===== src/rtl/bit_stream_packer.sv =====
// Packs a variable-width, LSB-first chunk stream into WIDTH-bit words and emits
// each full word, or the zero-padded tail of a packet, as a one-cycle pulse.
module bit_stream_packer #(
   parameter int WIDTH = 128,
   parameter int IN_W  = 16
) (
   input  logic                 clk_i,
   input  logic                 srst_i,
   input  logic [IN_W-1:0]      data_i,
   input  logic [$clog2(IN_W):0] data_mod_i,
   input  logic                 data_last_i,
   input  logic                 data_val_i,
   output logic                 ready_o,
   output logic [WIDTH-1:0]     data_o,
   output logic                 data_val_o,
   output logic                 data_last_o
);

   localparam int MOD_W  = $clog2(IN_W) + 1;
   localparam int FILL_W = (WIDTH > 1) ? $clog2(WIDTH) : 1;
   localparam int TOT_W  = $clog2(2 * WIDTH) + 1;

   typedef enum logic {
      ACC   = 1'b0,
      FLUSH = 1'b1
   } state_t;

   state_t              state_q;
   logic [WIDTH-1:0]    buf_q;
   logic [FILL_W-1:0]   fill_q;
   logic [WIDTH-1:0]    data_q;
   logic                data_val_q;
   logic                data_last_q;

   logic [MOD_W-1:0]    n;
   logic [IN_W-1:0]     mask;
   logic [IN_W-1:0]     masked;
   logic [2*WIDTH-1:0]  merged;
   logic [TOT_W-1:0]    total;
   logic                accept;

   assign ready_o     = (state_q == ACC);
   assign accept      = data_val_i && ready_o;
   assign data_o      = data_q;
   assign data_val_o  = data_val_q;
   assign data_last_o = data_last_q;

   // NOTE: blocking assignments in combinational logic, and every output gets a
   // value on every path so no latch is inferred.
   always_comb begin
      n      = (data_mod_i > MOD_W'(IN_W)) ? MOD_W'(IN_W) : data_mod_i;
      mask   = ~({IN_W{1'b1}} << n);
      masked = data_i & mask;
      // buf_q is always zero above fill_q, so the OR never collides with live bits
      merged = {{WIDTH{1'b0}}, buf_q} | ({{(2*WIDTH-IN_W){1'b0}}, masked} << fill_q);
      total  = TOT_W'(fill_q) + TOT_W'(n);
   end

   // NOTE: sequential state uses non-blocking assignments only.
   always_ff @(posedge clk_i) begin
      if (srst_i) begin
         state_q     <= ACC;
         buf_q       <= '0;
         fill_q      <= '0;
         data_q      <= '0;
         data_val_q  <= 1'b0;
         data_last_q <= 1'b0;
      end else begin
         data_val_q <= 1'b0;
         case (state_q)
            ACC: begin
               if (accept) begin
                  if (!data_last_i) begin
                     if (total >= TOT_W'(WIDTH)) begin
                        data_q      <= merged[WIDTH-1:0];
                        data_val_q  <= 1'b1;
                        data_last_q <= 1'b0;
                        buf_q       <= merged[2*WIDTH-1:WIDTH];
                        fill_q      <= FILL_W'(total - TOT_W'(WIDTH));
                     end else begin
                        buf_q  <= merged[WIDTH-1:0];
                        fill_q <= FILL_W'(total);
                     end
                  end else if (total > TOT_W'(WIDTH)) begin
                     // Packet end straddles a word boundary: tail goes out next cycle
                     data_q      <= merged[WIDTH-1:0];
                     data_val_q  <= 1'b1;
                     data_last_q <= 1'b0;
                     buf_q       <= merged[2*WIDTH-1:WIDTH];
                     fill_q      <= FILL_W'(total - TOT_W'(WIDTH));
                     state_q     <= FLUSH;
                  end else if (total != '0) begin
                     data_q      <= merged[WIDTH-1:0];
                     data_val_q  <= 1'b1;
                     data_last_q <= 1'b1;
                     buf_q       <= '0;
                     fill_q      <= '0;
                  end
               end
            end
            FLUSH: begin
               data_q      <= buf_q;
               data_val_q  <= 1'b1;
               data_last_q <= 1'b1;
               buf_q       <= '0;
               fill_q      <= '0;
               state_q     <= ACC;
            end
            default: state_q <= ACC;
         endcase
      end
   end

endmodule


===== config.mk =====
export PLATFORM = ihp-sg13g2
export DESIGN_NAME = bit_stream_packer
export DESIGN_NICKNAME = d
export VERILOG_FILES = /design/src/rtl/bit_stream_packer.sv
export SDC_FILE = /design/constraint.sdc
export NUM_CORES = 1
export LEC_CHECK = 0
export BUFFER_PORTS_ARGS = -buffer_cell sg13g2_buf_2
export CAP_MARGIN = 30
export CORE_UTILIZATION = 60
export DETAILED_ROUTE_END_ITERATION = 8
export GPL_ROUTABILITY_DRIVEN = 0
export GPL_TIMING_DRIVEN = 0
export PLACE_DENSITY = 0.83
export SETUP_SLACK_MARGIN = 0.2
export SYNTH_ARGS = -nofsm -noshare
export SYNTH_HDL_FRONTEND = slang
export SYNTH_SLANG_ARGS = --single-unit

===== constraint.sdc =====
create_clock -name clk_i -period 2.5 [get_ports clk_i]
set_clock_uncertainty 0.1 [all_clocks]
set_input_delay 0.375 -clock clk_i [delete_from_list [all_inputs] [get_ports clk_i]]
set_output_delay 0.375 -clock clk_i [all_outputs]
set_load 0.05 [all_outputs]

Yosys cells after proc, flatten, opt, wreduce, memory -nomap -nowiden
Index checks and enable logic that the tools add are counted.

word-level totals
  bits in registers = 266
  latch bits = 0
  RAM bits = 0
  ROM bits = 0
  bits of input ports = 25
  output and inout port bits = 131
  word-level logic and storage cells = 59
  memories kept = 0

cells by class
  add/sub/neg operators = 2
  multipliers = 0
  divide/modulo/power cells = 0
  magnitude comparators = 3
  eq/ne operators = 3
  shifts and indexed selects = 2
  multiplexer cells = 35
  bitwise operators = 4
  reduce and logical (&&, ||, !) cells = 4

operators by type and width
  operator               count
  $mux 128               10
  $pmux 128 s2           2
  $or 128x256->256       1
  $shl 16x7->256         1
  $mux 7                 5
  $and 16x16->16         1
  $not 16->16            1
  $shl 16x5->16 const A  1
  $pmux 7 s2             1
  $mux 1                 13
  $reduce_bool 9->1      1
  $add 7x5->8            1
  $ge 8x8->1 const B     1
  $gt 8x8->1 const B     1
  $sub 7x1->7 const B    1
  $pmux 1 s2             3
  $gt 5x5->1 const B     1
  $mux 5                 1
  $ne 4x2->1 const B     1
  $ne 3x2->1 const B     1
  $reduce_and 3->1       1
  $ne 2x1->1 const B     1
  $reduce_and 2->1       1
  $logic_and 1x1->1      1
  $not 1->1              1

Depth between registers and ports, before layout
Gate-level depths: netlist (run 1).

  depth in word-level cells = 12
  gate-level depth with buffers = 13
  gate-level depth less buffers = 9

Worst setup path after synthesis (run 1)
No wires, ideal clock.

  path kind = input to register
  from = in data_mod_i[2]
  to = reg data_q[63], in the netlist data_o[63]
  setup time = 124 ps
  arrival time = 1653 ps
  slack = 623 ps
  stages on the path = 12
  cells stage by stage = buf_4 -> buf_4 -> nand3_1 -> a21oi_2 -> mux4_1 -> inv_1 -> a221oi_1 -> buf_1 -> and2_1 -> buf_1 -> a21oi_1 -> a21oi_1

on the way
  longest elaborated chain between the ends = 12
  elaborated cells on any way between the ends = 20
  classes of those cells = add/sub (1); order compare (3); eq/ne (2); shift (2); mux (7); bitwise (3); reduce/logical (2)

RTL lines
  what                  line  source
  from (decl)           10    input logic [$clog2(IN_W):0] data_mod_i,
  $gt 5x5->1            51    n = (data_mod_i > MOD_W'(IN_W)) ? MOD_W'(IN_W) : data_mod_i;
  $mux 5 (*)            51
  $shl 16x5->16         52    mask = ~({IN_W{1'b1}} << n);
  $not 16->16           52
  $and 16x16->16        53    masked = data_i & mask;
  $shl 16x7->256        55    merged = {{WIDTH{1'b0}}, buf_q} | ({{(2*WIDTH-IN_W){1'b0}}, masked} << fill_q);
  $or 128x256->256      55
  $mux 128              92    end else if (total != '0) begin
  $mux 128              84    end else if (total > TOT_W'(WIDTH)) begin
  $mux 128              73    if (!data_last_i) begin
  $mux 128              72    if (accept) begin
  $pmux 128 s2          70    case (state_q)
  to (signal assigned)  75    data_q <= merged[WIDTH-1:0];
  to (signal assigned)  86    data_q <= merged[WIDTH-1:0];
  to (signal assigned)  93    data_q <= merged[WIDTH-1:0];
  to (decl)             31    logic [WIDTH-1:0] data_q;

Mark *: on every way between the ends. The rest lies on a longest branch, timed or not. The select of a mux whose other input is x is not followed.
A chain may end at the register's enable or synchronous reset.

Final worst setup path (run 1)
  from = in data_mod_i[3]
  to = reg buf_q[18]

on the way
  longest elaborated chain between the ends = 11
  elaborated cells on any way between the ends = 18
  classes of those cells = add/sub (1); order compare (3); eq/ne (1); shift (2); mux (6); bitwise (3); reduce/logical (2)

RTL lines
  what                         line    source
  $gt 5x5->1                   51
  $mux 5 (*)                   51
  $shl 16x5->16                52
  $not 16->16                  52
  $and 16x16->16               53
  $shl 16x7->256               55
  $or 128x256->256             55
  $mux 128 (on tied branches)  74, 84
  $mux 128                     73
  $mux 128                     72
  $pmux 128 s2                 70
  to (signal assigned)         78      buf_q <= merged[2*WIDTH-1:WIDTH];
  to (signal assigned)         81      buf_q <= merged[WIDTH-1:0];
  to (signal assigned)         89      buf_q <= merged[2*WIDTH-1:WIDTH];
  to (decl)                    29      logic [WIDTH-1:0] buf_q;

Marked as above.

==> results of run 1 <==
layer usage:
layer	vias to the layer above	part of all wire	global-route usage
Metal1	7256	-	-
Metal2	7181	0.44	0.383
Metal3	1196	0.44	0.254
Metal4	116	0.11	0.0163
Metal5	-	0.0085	0.000511
cell type report:
class | count | area, um^2 | area share
tie | 266 | 1930 | 0.0566
buffer | 172 | 1940 | 0.0568
inverter | 43 | 240 | 0.00702
multi-input combinational | 1235 | 11800 | 0.346
sequential | 266 | 13000 | 0.382
timing repair buffer | 331 | 3080 | 0.0903
clock buffer | 50 | 2070 | 0.0607
cell families after synthesis:
logic type | Yosys count | share of synthesized area
buffers and inverters | 215 | 0.0751
and+or+nand+nor | 560 | 0.179
muxes | 20 | 0.0203
xor gates and xnor gates | 3 | 0.00163
AOI/OAI and AO/OA | 652 | 0.235
other | 1 | 0.000272
DFF | 266 | 0.489
registers in the layout, summed over array words and instances (netlist names):
register and cells:
buf_q 128, data_last_o 1, data_o 128, data_val_o 1, fill_q 7, state_q 1
worst max-delay path by stage:
stage                                start                       end  slack [ns]  cells after the start
floorplan                    data_mod_i[2]   data_o[63]$_SDFFE_PP0P_        0.62                     12
global placement             data_mod_i[3]   data_o[11]$_SDFFE_PP0P_        0.03                     12
detailed placement           data_mod_i[3]  data_o[117]$_SDFFE_PP0P_       -0.75                     15
CTS                 fill_q[2]$_SDFFE_PP0P_  data_o[117]$_SDFFE_PP0P_        0.16                     15
global route        fill_q[1]$_SDFFE_PP0P_   data_o[83]$_SDFFE_PP0P_        0.16                     15
finish                       data_mod_i[3]    buf_q[18]$_SDFFE_PP0P_        0.19                     15
critical path: cells and delay by family:
family / cells / cell delay, ns
buf+inv: 7 / 0.84
compound gates: 5 / 0.71
simple gates: 2 / 0.29
mux: 1 / 0.14
power groups by stage:
stage	clock network, mW	logic (mW)	registers (mW)
floorplan	0	0.563	6.17
global placement	0	1.03	6.01
detailed placement	0	1.10	6.02
CTS	3.95	1.14	5.97
global route	4.10	1.32	5.98
finish	3.98	1.25	5.97
placed cells by master (no fill, tap or decap), types with 2 or more instances in the layout:
cell type / Yosys / routed
sg13g2_and2_1: 39 / 38
sg13g2_mux2_1: 11 / 10
sg13g2_a21oi_1: 330 / 311
sg13g2_a21o_1: 32 / 31
sg13g2_buf_1: 80 / 165
sg13g2_nor2_1: 205 / 199
sg13g2_nor4_2: 2 / 4
sg13g2_or3_1: 9 / 9
sg13g2_nor3_1: 45 / 41
sg13g2_dfrbpq_1: 266 / 265
sg13g2_buf_16: 0 / 41
sg13g2_nor2b_1: 18 / 17
sg13g2_buf_8: 16 / 40
sg13g2_and4_1: 5 / 5
sg13g2_buf_4: 22 / 56
sg13g2_nor4_1: 4 / 2
sg13g2_tiehi: 1 / 266
sg13g2_nand2_1: 105 / 105
sg13g2_nor2_2: 7 / 13
sg13g2_nor2b_2: 1 / 2
sg13g2_xnor2_1: 2 / 2
sg13g2_nand2b_1: 23 / 23
sg13g2_nand4_1: 11 / 11
sg13g2_nand2_2: 2 / 2
sg13g2_inv_2: 1 / 3
sg13g2_inv_1: 42 / 40
sg13g2_a21oi_2: 4 / 23
sg13g2_nand3_1: 38 / 38
sg13g2_and3_1: 15 / 15
sg13g2_or4_1: 4 / 4
sg13g2_nor3_2: 2 / 6
sg13g2_or2_1: 18 / 18
sg13g2_mux4_1: 9 / 9
sg13g2_a22oi_1: 46 / 46
sg13g2_o21ai_1: 214 / 214
sg13g2_a221oi_1: 26 / 26
sg13g2_buf_2: 54 / 251
sg13g2_nand3b_1: 7 / 7
timing repair:
item / 4_1_cts / 5_1_grt
pin swaps: 19 / 30
endpoints found under the hold margin: 0 / 0
setup buffers: 30 / 33
resized for setup: 76 / 102
setup endpoints to repair: 261 / 247
per-stage QoR:
step | cell area, um^2 | setup slack, ns
detailed placement | 30800 | -0.746
global route | 34100 | 0.164
finish | 34100 | 0.193
CTS | 33400 | 0.155
floorplan | 28600 | 0.623
global placement | 29900 | 0.0299
==> impl_summary.md, run 1 <==
Floorplanning
During I/O placement, the number of pins put on the boundary was about 160. The die is between 200 and 250 um wide. The initial utilization of the core area, before any placement, comes to 0.610. The core region is roughly 44000 um^2. The die area is around 60000 um^2. The floorplan has 55 rows. The tap cell count is 0. The vertical die dimension is around 250 um.

Finish
The post-layout utilization of the core is 0.780. The count of non-filler cells in the finished layout is 2363. The relative area change from synthesis to final layout is 27.9%. In the final layout, the share of cells above drive strength 1 is 0.188. The number of fill cells is 1843. The antenna diode instance count is 0. For this run, the post-layout net count is ~2400.

Logic synthesis
In the post-synthesis netlist, the cell with the most instances is sg13g2_a21oi_1. The count of cell types in the netlist is 38. By area the synthesized netlist is led by sg13g2_dfrbpq_1 (49%), sg13g2_a21oi_1 (11%), sg13g2_o21ai_1 (7.3%). The synthesized design spends more area on one cell type than any other, namely sg13g2_dfrbpq_1. The mean post-synth cell area is 15.5 um^2. The commonest cells after synthesis are sg13g2_a21oi_1 (330), sg13g2_dfrbpq_1 (266), sg13g2_o21ai_1 (214). In this run, synthesis produced a sequential element count of approximately 270. The total standard cell area after synthesis is around 27000 um^2. The fraction of post-synthesis cell area in the top cell type by area is 0.489. For this run, the number of Yosys warnings is 1. In the synthesized netlist, the number of instances is 1717. The most used flip-flop cell after synthesis is sg13g2_dfrbpq_1. The sequential fraction of the synthesis area is 0.489.

Worst setup path
For flop-to-flop paths, the worst setup slack is 0.26 ns. The kind of end point of the critical path is a register. The signal on the critical path passes through buf_2 > buf_8 > buf_2 > buf_4 > buf_4 > and2_1 > a21oi_1 > o21ai_1 > a22oi_1 > buf_2 > mux2_1 > o21ai_1 > buf_4 > nand3_1 > o21ai_1. The critical path is of the in2reg type. Data on the critical path arrives at its endpoint at about 2.4 ns.

The cell count of the worst reg-to-reg path is 15. For this design, the slowest cell found on the critical path is sg13g2_o21ai_1. The required time of the critical path is roughly 2.6 ns. The largest single stage delay on the critical path is 0.20 ns. Along the worst path, the maximum fanout reaches 8. STA classifies the critical path startpoint as an input pin.

In this run the critical register-to-register path is captured at data_o[83]$_SDFFE_PP0P_. The worst reg2reg path startpoint is fill_q[1]$_SDFFE_PP0P_.

Timing
The max-fanout violation count is 0. Setup total negative slack on the finished layout was measured at 0 ns. The number of pins with negative max-slew slack in the final report was 0.

Setup violations remaining at the end of the flow were counted as 0. The final count of hold timing violations was 0. After layout, the minimum clock period comes to about 2.3 ns. Dividing the final minimum period by the clock period gives 0.923. The timing-limited maximum frequency is around 430 MHz. Setup repair after global routing could not meet its margin everywhere. Headroom to the max-slew limit came out at 0.808. At the pin with the least slew margin, the transition time is 0.482 ns. Across all hold checks on the routed design, the worst slack comes to between 0.15 and 0.2 ns.

Pwr
For this design the total switching power over the nets is ~2.2 mW. The peak supply drop is 0.00961 V. Power spread over the standard cell area amounts to 328 nW/um^2.

The design draws ~11 mW. The power share of the combinational group is 0.111. The fraction of power spent switching nets is 0.199.

Of the total power, the clock network draws 0.355. The static leakage is ~840 nW. Of the total power, registers draw 0.533.

The internal power of the cells totals about 9 mW.

GRT
The sum of overflow across all layers after global routing is 0. The maximum number of pins on one net before global-route repair is 9. The initial antenna violation count is 0. In the global route stage, overall resource usage came out at 0.159. The via count of the first global-routing pass is ~15000.

The first global-routing pass estimated around 110000 um of wire.

Detailed routing
For this block, wires on Metal2 add up to approximately 33000 um. The mean routed wirelength per cell is 32.2 um. The count of vias placed by the detailed router is around 16000. After detailed routing, the Metal4 layer carries ~8200 um of wire. The routed via count divided by cell count is roughly 6.7. The pre-antenna-repair detailed-routing pass consisted of 5 iterations.

The count of nets left with antenna violations after detail routing is 0. Summed over all layers, the routed wires come to 76100 um. In this run, the number of DRC markers left after iteration 0 of detailed routing was ~1800.

The routed design uses 33800 um of Metal3 wire. In the routed design, unresolved DRC markers number 0.

Outcome
The run finished with clean final reports.

Clocking
For this design, the sink count on the clock tree is around 270. Clock-pin slew was measured on the worst setup and hold paths at 0.03 ns. TritonCTS created 43 clock buffers. The count of H-tree levels built during CTS is 3. Clock tree synthesis selected as its root buffer the cell sg13g2_buf_8. Buffers inserted to repair hold after CTS numbered 0.

TritonCTS built the clock tree. The clock insertion delay at the later pin of the skew report is around 0.32 ns. The clock passes through at most 3 buffers.

Run
The reported max-cap violation count is 0.

Placed design
The number of buffers added on ports is about 150. The number of cells in the design after placement is 2250. The total half-perimeter wirelength after legalization and detailed placement is around 60000 um.

Hold path
The endpoint of the worst hold-timing path is buf_q[109]$_SDFFE_PP0P_. The type of the most critical hold path is reg2reg. The instance count along the most critical hold path is 2. The launch instance of the worst min-delay path is buf_q[109]$_SDFFE_PP0P_.
Power figures use the tool's default switching activity.
==> inputs of run 2 (changes only) <==
--- a/config.mk
+++ b/config.mk
@@ -5,8 +5,10 @@
 export SDC_FILE = /design/constraint.sdc
 export NUM_CORES = 1
 export LEC_CHECK = 0
+export ABC_AREA = 1
 export BUFFER_PORTS_ARGS = -buffer_cell sg13g2_buf_2
 export CAP_MARGIN = 30
+export CORE_ASPECT_RATIO = 2
 export CORE_UTILIZATION = 60
 export DETAILED_ROUTE_END_ITERATION = 8
 export GPL_ROUTABILITY_DRIVEN = 0
==> run 2 against run 1 <==
Count of clock-buffer cells in the layout did not move; critical path depth grew 4; first-iteration DRC count rose by 3.4%; wire length rose by 7.5%; critical endpoint is now buf_q[124]$_SDFFE_PP0P_; largest power group unchanged; clock power rose by 7.5%; hold slack gained 0.0017 ns.
==> impl_summary.md, run 2 <==
Outcome
The run finished with clean final reports.

Placed design
OpenSTA, run right after detailed placement, puts the worst setup slack at -1.12 ns. The number of buffers added on ports is around 150. Once detailed placement completed, the half-perimeter wirelength came to 65700 um. The placed cell area is approximately 32000 um^2. The number of cells in the design after placement is 2591.

Pwr
The sequential group share of total power is 0.512. Summed over all cells, the static leakage comes to 901 nW. The analysis attributes to net switching a power of around 2.3 mW.

Across the VDD grid, the largest voltage drop is roughly 0.0077 V. The internal portion of the total power is roughly 9 mW. Of the total power, the clock network draws 0.370. The design draws ~12 mW. The power share of the combinational group is 0.118. Of the total power, the share spent switching nets is 0.202. The power density over cell area is ~320 nW/um^2.

Clocking
The clock insertion delay at the later pin of the skew report is roughly 0.27 ns. The root buffer cell is sg13g2_buf_16. TritonCTS built the clock tree.

The count of H-tree levels built during CTS is 3. In this run the deepest clock path goes through 3 buffers. The clock input transition at the sequential cells of the worst setup and hold paths is roughly 0.030 ns. The total number of clock tree sinks is 266. The total CTS buffers is 43.

Finish
The count of cells in the finished layout, fillers not included, comes to approximately 2700. The number of antenna diodes in the final layout is 0. After routing the design area is about 36000 um^2. The proportion of layout cells with a drive suffix above 1 is 0.182.

At the end of the flow, the number of nets in the layout was 2719. The commonest non-fill, non-tap cell in the layout is sg13g2_nand2_1. The relative area change from synthesis to final layout is 26.8%.

Leaving out fill and tap cells, the most frequent cells in the layout are sg13g2_nand2_1 (493), sg13g2_nand3_1 (269), sg13g2_tiehi (266), sg13g2_dfrbpq_1 (265), sg13g2_buf_2 (224).

Floorplanning
The die covers 64300 um^2. For this configuration, the core starts out at a cell density of 0.611. Measured along the y axis, the die boundary spans 342 um. 156 I/O pins were placed.

The flow inserted 0 tap cells. Measured along the x axis, the die boundary spans between 150 and 200 um. The number of core rows is 80.

The core footprint is between 40000 and 50000 um^2.

Timing
In the final timing run, aggregate negative setup slack is 0 ns. The period utilization is 0.925. The number of pins with negative max-slew slack in the final report came to 0. Setup repair after global routing could not meet its margin everywhere. The smallest clock period supported by the final layout is computed as between 2 and 2.5 ns. Measured against its own limit, the worst slew margin works out to 0.844. For the pin with the worst max-slew slack, the measured transition is 0.392 ns. The timing-limited maximum frequency is between 400 and 500 MHz.

The count of endpoints failing setup in the final report is 0. The final count of hold timing violations is 0. The max-fanout violation count came to 0.

In the post-route analysis, the smallest setup slack over all paths is around 0.19 ns.

Worst setup path
The highest fanout seen on the critical path is 8. The critical path class is in2reg. The launching instance or port of the critical path is data_mod_i[4]. The required time of the critical path is between 2 and 3 ns.

The worst setup path is captured at a register. The data arrival time of the critical path is 2.34 ns. The worst register-to-register path begins at fill_q[2]$_SDFFE_PP0P_. The critical path launch point type is an input pin.

Logic synthesis
The most numerous cell in the Yosys netlist is sg13g2_nand2_1. Of the post-synthesis cell area, the part taken by muxes is 0. The count of cell types in the netlist is 30. The dominant combinational cell family by area after synthesis is simple AND/OR/NAND/NOR gates. The cell area that synthesis handed to floorplanning was approximately 28000 um^2.

The xor-xnor portion of the synthesized cell area is 0.00154. The library cell occupying the most area in the post-synthesis netlist is sg13g2_dfrbpq_1. The commonest cells after synthesis are sg13g2_nand2_1 (515), sg13g2_nand3_1 (269), sg13g2_dfrbpq_1 (266). The area fraction in compound gates after synthesis is 0.0843. The share of the Yosys chip area taken by registers is 0.462. The number of instances in the synthesized netlist is about 2000. In the synthesized netlist the dominant register cell turns out to be sg13g2_dfrbpq_1. For this run, the number of Yosys warnings is 1. Of the post-synthesis cell area, the dominant cell type holds 0.462. The basic-gate share of the synthesized area counting and, or, nand and nor cells is 0.356. Sorting the synthesized cells by area gives the leading types as sg13g2_dfrbpq_1 (46%), sg13g2_nand2_1 (13%), sg13g2_nand3_1 (8.7%).

The number of storage elements in the synthesis netlist is about 270. The mean post-synth cell area is ~14 um^2.

Hold path
In this run the worst hold path is classified as reg2reg. The launch instance of the worst min-delay path is data_o[59]$_SDFFE_PP0P_.

Detailed routing
The routed layout has between 15000 and 20000 vias. The count of nets left with antenna violations after detail routing is 0. After the first detailed-routing iteration, the DRC count stood at ~1800. The routed via count divided by cell count is just over 6. The wire length after detailed routing is about 80000 um. Dividing the detail-routed wire length by the instance count gives 30.3 um. For this run, the detailed router's first-pass iteration total came to 5. The number of remaining DRC errors is 0.

GRT
The via count of the first global-routing pass is ~16000. The first-pass GRT wire length is approximately 120000 um. Entering global routing, the biggest net connects 11 pins. The sum of overflow across all layers after global routing is 0.

The initial antenna violation count came to 0. Across every metal layer, demand over resource in global routing totals 0.164.

Run
The reported max-cap violation count is 0.
## run 2: cell types whose count changed after synthesis, sizes merged, moves of 32 or more
cell,delta
a21oi,-115
and2,-35
a21o,-32
o21ai,-173
a22oi,-45
nand2b,+63
nand2,+483
nand3,+231
inv,+90
## run 2: final timing paths
kind	endpoint	cells after the start	slack, ns
max	buf_q[124]$_SDFFE_PP0P_	19	0.19
min	data_o[59]$_SDFFE_PP0P_	2	0.18
max reg2reg	buf_q[124]$_SDFFE_PP0P_	19	0.21
min reg2reg	data_o[59]$_SDFFE_PP0P_	2	0.18
## run 2: per-stage QoR
| step | util | hold slack [ns] |
|---|---|---|
| final | 0.775 | 0.181 |
| after global routing | 0.775 | 0.194 |
| after CTS | 0.758 | 0.182 |
| after detailed placement | 0.702 | 0.176 |
| after global placement | 0.682 | 0.169 |
| after floorplan | - | 0.159 |
## run 2: layout make-up
type / instances / area [um^2]
Sequential cell: 266 / 13000
Multi-Input combinational cell: 1482 / 12700
Fill cell: 2022 / 10400
Timing Repair Buffer: 337 / 3090
Clock buffer: 50 / 2270
Buffer: 165 / 1980
Tie cell: 266 / 1930
Inverter: 133 / 758
## run 2: logic make-up after synthesis
family / after synthesis
compound gates: 261
xor+xnor: 3
buf+inv: 298
flops: 266
other cells: 1
simple gates: 1218
## run 2: timing repair
item,in CTS,in global routing
gates resized for setup,58,89
endpoints found under the setup margin,221,253
cloned,0,0
hold buffers,0,0
setup buffers,9,48
pin swaps,7,30
## run 2: worst max-delay path, stage by stage
cell and delay, ns:
sg13g2_buf_2 0.08, sg13g2_inv_4 0.05, sg13g2_nand3_1 0.09, sg13g2_o21ai_1 0.19, sg13g2_nand2_2 0.11, sg13g2_nand3_1 0.09
sg13g2_nand3_1 0.17, sg13g2_nand2_2 0.08, sg13g2_nor2_2 0.06, sg13g2_nand2_2 0.05, sg13g2_nand2_2 0.05, sg13g2_nand2_2 0.04
sg13g2_buf_8 0.10, sg13g2_buf_4 0.10, sg13g2_buf_2 0.16, sg13g2_buf_2 0.13, sg13g2_buf_2 0.17, sg13g2_nand3_1 0.15
sg13g2_a21oi_1 0.11
## run 2: power by group through the flow
stage	clock network (mW)	registers (mW)	logic, mW
floorplan	0	6.05	0.688
finish	4.28	5.92	1.36
global route	4.43	5.92	1.45
detailed placement	0	5.97	1.21
CTS	4.28	5.92	1.24
global placement	0	5.96	1.12
## run 2: layer usage
layer   part of all wire  vias to the layer above  track usage  wire, um
Metal4              0.22                       63       0.0891     18300
Metal5            0.0037                        -            0       306
Metal1                 -                     7806            -         -
Metal3              0.33                     1502        0.187     26700
Metal2              0.45                     7452        0.420     36600
==> inputs of run 3 (changes only) <==
==> constraint.sdc (replaced) <==
create_clock -name clk_i -period 2.5 [get_ports clk_i]
set_clock_uncertainty 0.1 [all_clocks]
set_input_delay 0.25 -clock clk_i [delete_from_list [all_inputs] [get_ports clk_i]]
set_output_delay 0.25 -clock clk_i [all_outputs]
set_load 0.05 [all_outputs]
==> run 3 against run 2 <==
Clock power is essentially flat; sequential share of layout area grew 0.080 points; combinational power is essentially flat; largest power group unchanged; sequential power is essentially flat; critical path type is now reg2reg.
==> impl_summary.md, run 3 (synthesis gave the netlist of run 2 again) <==
Outcome
The flow ran to the end, and the final reports show no timing, DRC or antenna violations.

Worst setup path
The critical-path cell with the highest stage delay is sg13g2_buf_1. The worst setup path is of the reg2reg kind. Counting stages on the worst path, the most repeated cell is sg13g2_buf_1.

The launching instance or port of the critical path is fill_q[6]$_SDFFE_PP0P_. The required time of the critical path is between 2 and 3 ns. In this run the critical register-to-register path is captured at buf_q[36]$_SDFFE_PP0P_. The capturing element of the worst setup path is buf_q[36]$_SDFFE_PP0P_. The critical path contains buffers and inverters numbering 9 combined. The data arrival time of the critical path is 2.32 ns. The critical path launch point type is a register. In this design, the largest share of critical-path delay is due to buffers and inverters.

The kind of end point of the critical path is a register. Traced cell by cell, the critical path runs through buf_1 > buf_1 > inv_1 > buf_1 > buf_1 > buf_1 > buf_1 > buf_1 > buf_1 > nand3_1 > a21oi_1. The worst reg2reg path startpoint is fill_q[6]$_SDFFE_PP0P_. The maximum cell stage delay along the critical path is around 0.26 ns.

The number of stages on the worst setup path is 11. Measured in cells, the most critical reg-to-reg path has a length of 11. In this run the worst path has a maximum fanout of 8. The worst register-to-register path has a setup slack of about 0.21 ns.

Detailed routing
The final layout contains routed wiring with a total length of roughly 80000 um. Detailed routing inserted a total of approximately 17000 vias. The routed via count divided by cell count is ~6.3. Dividing the detail-routed wire length by the instance count gives 30.3 um.

For this run, design rule violations remaining after detail routing come to 0. The starting DRC count in detailed routing is 1679. The detail route stage leaves a number of antenna-violating nets equal to 0. The length of the first detailed-routing pass in iterations is 5.

Timing
The max-slew headroom at the worst pin is 0.837. The transition time at the pin with the least slew margin is 0.409 ns. The count of endpoints failing setup in the final report is 0.

Of the available clock period, the critical path in the final layout requires 0.916. Setup repair after global routing could not meet its margin everywhere. The timing-limited maximum frequency is between 400 and 500 MHz. The number of pins with negative max-slew slack in the final report is 0. The final count of hold timing violations is 0. The max-fanout violation count was 0. The final hold slack is between 0.09 and 0.1 ns. The time the worst path needs with I/O delays and setup is about 2.3 ns.

Finish
Summing all flip-flop and latch instances after layout gives around 13000 um^2. Leaving out fill and tap cells, the most frequent cell in the layout is sg13g2_nand2_1. The footprint of the multi-input gates is approximately 13000 um^2. Once layout is complete, the utilization of the core stands at 0.773.

The proportion of layout cells with a drive suffix above 1 is 0.178. The number of nets in the final layout is ~2700. The layout has between 2000 and 2500 filler cells. After routing the design area is ~36000 um^2.

In the layout the commonest cells are sg13g2_nand2_1 (497), sg13g2_nand3_1 (269), sg13g2_tiehi (266), sg13g2_dfrbpq_1 (265). The relative area change from synthesis to final layout is 26.6%. 0 antenna diodes ended up in the layout.

Floorplanning
The vertical die dimension is about 340 um. The number of core rows is 80. The die area is roughly 64000 um^2. The x dimension of the die is around 190 um. The flow inserted 0 tap cells. The region available for standard cell placement spans around 46000 um^2. The I/O pin total is roughly 160.

The starting utilization of the core area is 0.611.

Pwr
The peak supply drop is approximately 0.0077 V. The share of total power dissipated in sequential elements is 0.512. The fraction of power spent switching nets is 0.202. The internal portion of the total power is 9.22 mW. The power share of the combinational group is 0.117. Dividing total power by cell area gives a power density of approximately 320 nW/um^2. The share of total power in the clock network is 0.371.

The sum of internal, switching and leakage power is 11.6 mW. For this design the total switching power over the nets is around 2.3 mW. For this design the static power due to leakage is 903 nW.

Clocking
The count of H-tree levels built during CTS is 3. The total number of clock tree sinks is ~270. The clock insertion delay at the later pin of the skew report is between 0.2 and 0.3 ns. After clock tree synthesis, the flow added hold-fix buffers numbering 0. The root buffer cell is sg13g2_buf_16. The clock input transition at the sequential cells of the worst setup and hold paths is about 0.030 ns.

The number of clock buffers added by TritonCTS is between 40 and 50. The clock tree buffer depth is 3. TritonCTS built the clock tree.

GRT
Entering global routing, the biggest net connects 11 pins. After global routing the overflow that remains totals 0. The initial antenna violation count is 0.

For this run, the total global-route usage over all layers was measured as 0.165. The first-pass GRT wire length is between 100000 and 150000 um. The via count of the first global-routing pass came to ~16000.

Placed design
Summing all placed instances gives a cell area of between 30000 and 40000 um^2. The total half-perimeter wirelength after legalization and detailed placement is approximately 66000 um. During placement, the flow inserted port buffers numbering between 100 and 150.

Hold path
Along the worst hold path, the cell count comes to 3. The type of the most critical hold path is in2reg.

Run
The reported max-cap violation count is 0.
==> run 3: worst min path at each step <==
| stage | start | end | slack (ns) |
|---|---|---|---|
| CTS | data_last_i | state_q$_SDFF_PP0_ | 0.06 |
| global route | data_last_i | state_q$_SDFF_PP0_ | 0.08 |
| detailed placement | data_o[92]$_SDFFE_PP0P_ | data_o[92]$_SDFFE_PP0P_ | 0.18 |
| finish | data_last_i | state_q$_SDFF_PP0_ | 0.09 |
| global placement | buf_q[24]$_SDFFE_PP0P_ | buf_q[24]$_SDFFE_PP0P_ | 0.17 |
| floorplan | buf_q[24]$_SDFFE_PP0P_ | buf_q[24]$_SDFFE_PP0P_ | 0.16 |
==> run 3: area by class of cell <==
cell class / count / share of cell area
buffer: 165 / 0.0556
inverter: 133 / 0.0213
multi-input combinational: 1482 / 0.355
timing repair buffer: 330 / 0.0850
clock buffer: 50 / 0.0636
sequential: 266 / 0.365
tie: 266 / 0.0541
==> run 3: worst min-delay path: stages <==
cell            delay (ns)
sg13g2_buf_2          0.08
sg13g2_nand4_1        0.05
sg13g2_nor2_1         0.04
==> run 3: repair_timing <==
| item | 4_1_cts | 5_1_grt |
|---|---|---|
| setup endpoints to repair | 221 | 253 |
| setup buffers | 10 | 40 |
| gates resized for setup | 56 | 79 |
| cloned | 0 | 0 |
| pin swaps | 6 | 26 |
==> run 3: layer usage <==
metal / global-route usage / up-vias / wire length [um]
Metal5: 0 / - / 511
Metal3: 0.187 / 1468 / 26600
Metal4: 0.0884 / 88 / 17600
Metal1: - / 7800 / -
Metal2: 0.421 / 7516 / 36900
==> run 3: metrics by stage <==
stage	std cells	setup TNS (ns)	worst slack (ns)
5_1_grt	2692	0	0.132
6_report	2692	0	0.209
3_3_place_gp	2461	0	0.154
4_1_cts	2651	0	0.206
2_1_floorplan	2312	0	0.610
3_5_place_dp	2591	-66.08	-0.998
==> run 3: power groups by stage <==
stage	logic [mW]	clock network, mW	registers, mW
after floorplan	0.688	0	6.05
after global placement	1.12	0	5.96
after detailed placement	1.21	0	5.97
after CTS	1.24	4.28	5.92
after global routing	1.44	4.43	5.92
final	1.35	4.29	5.92
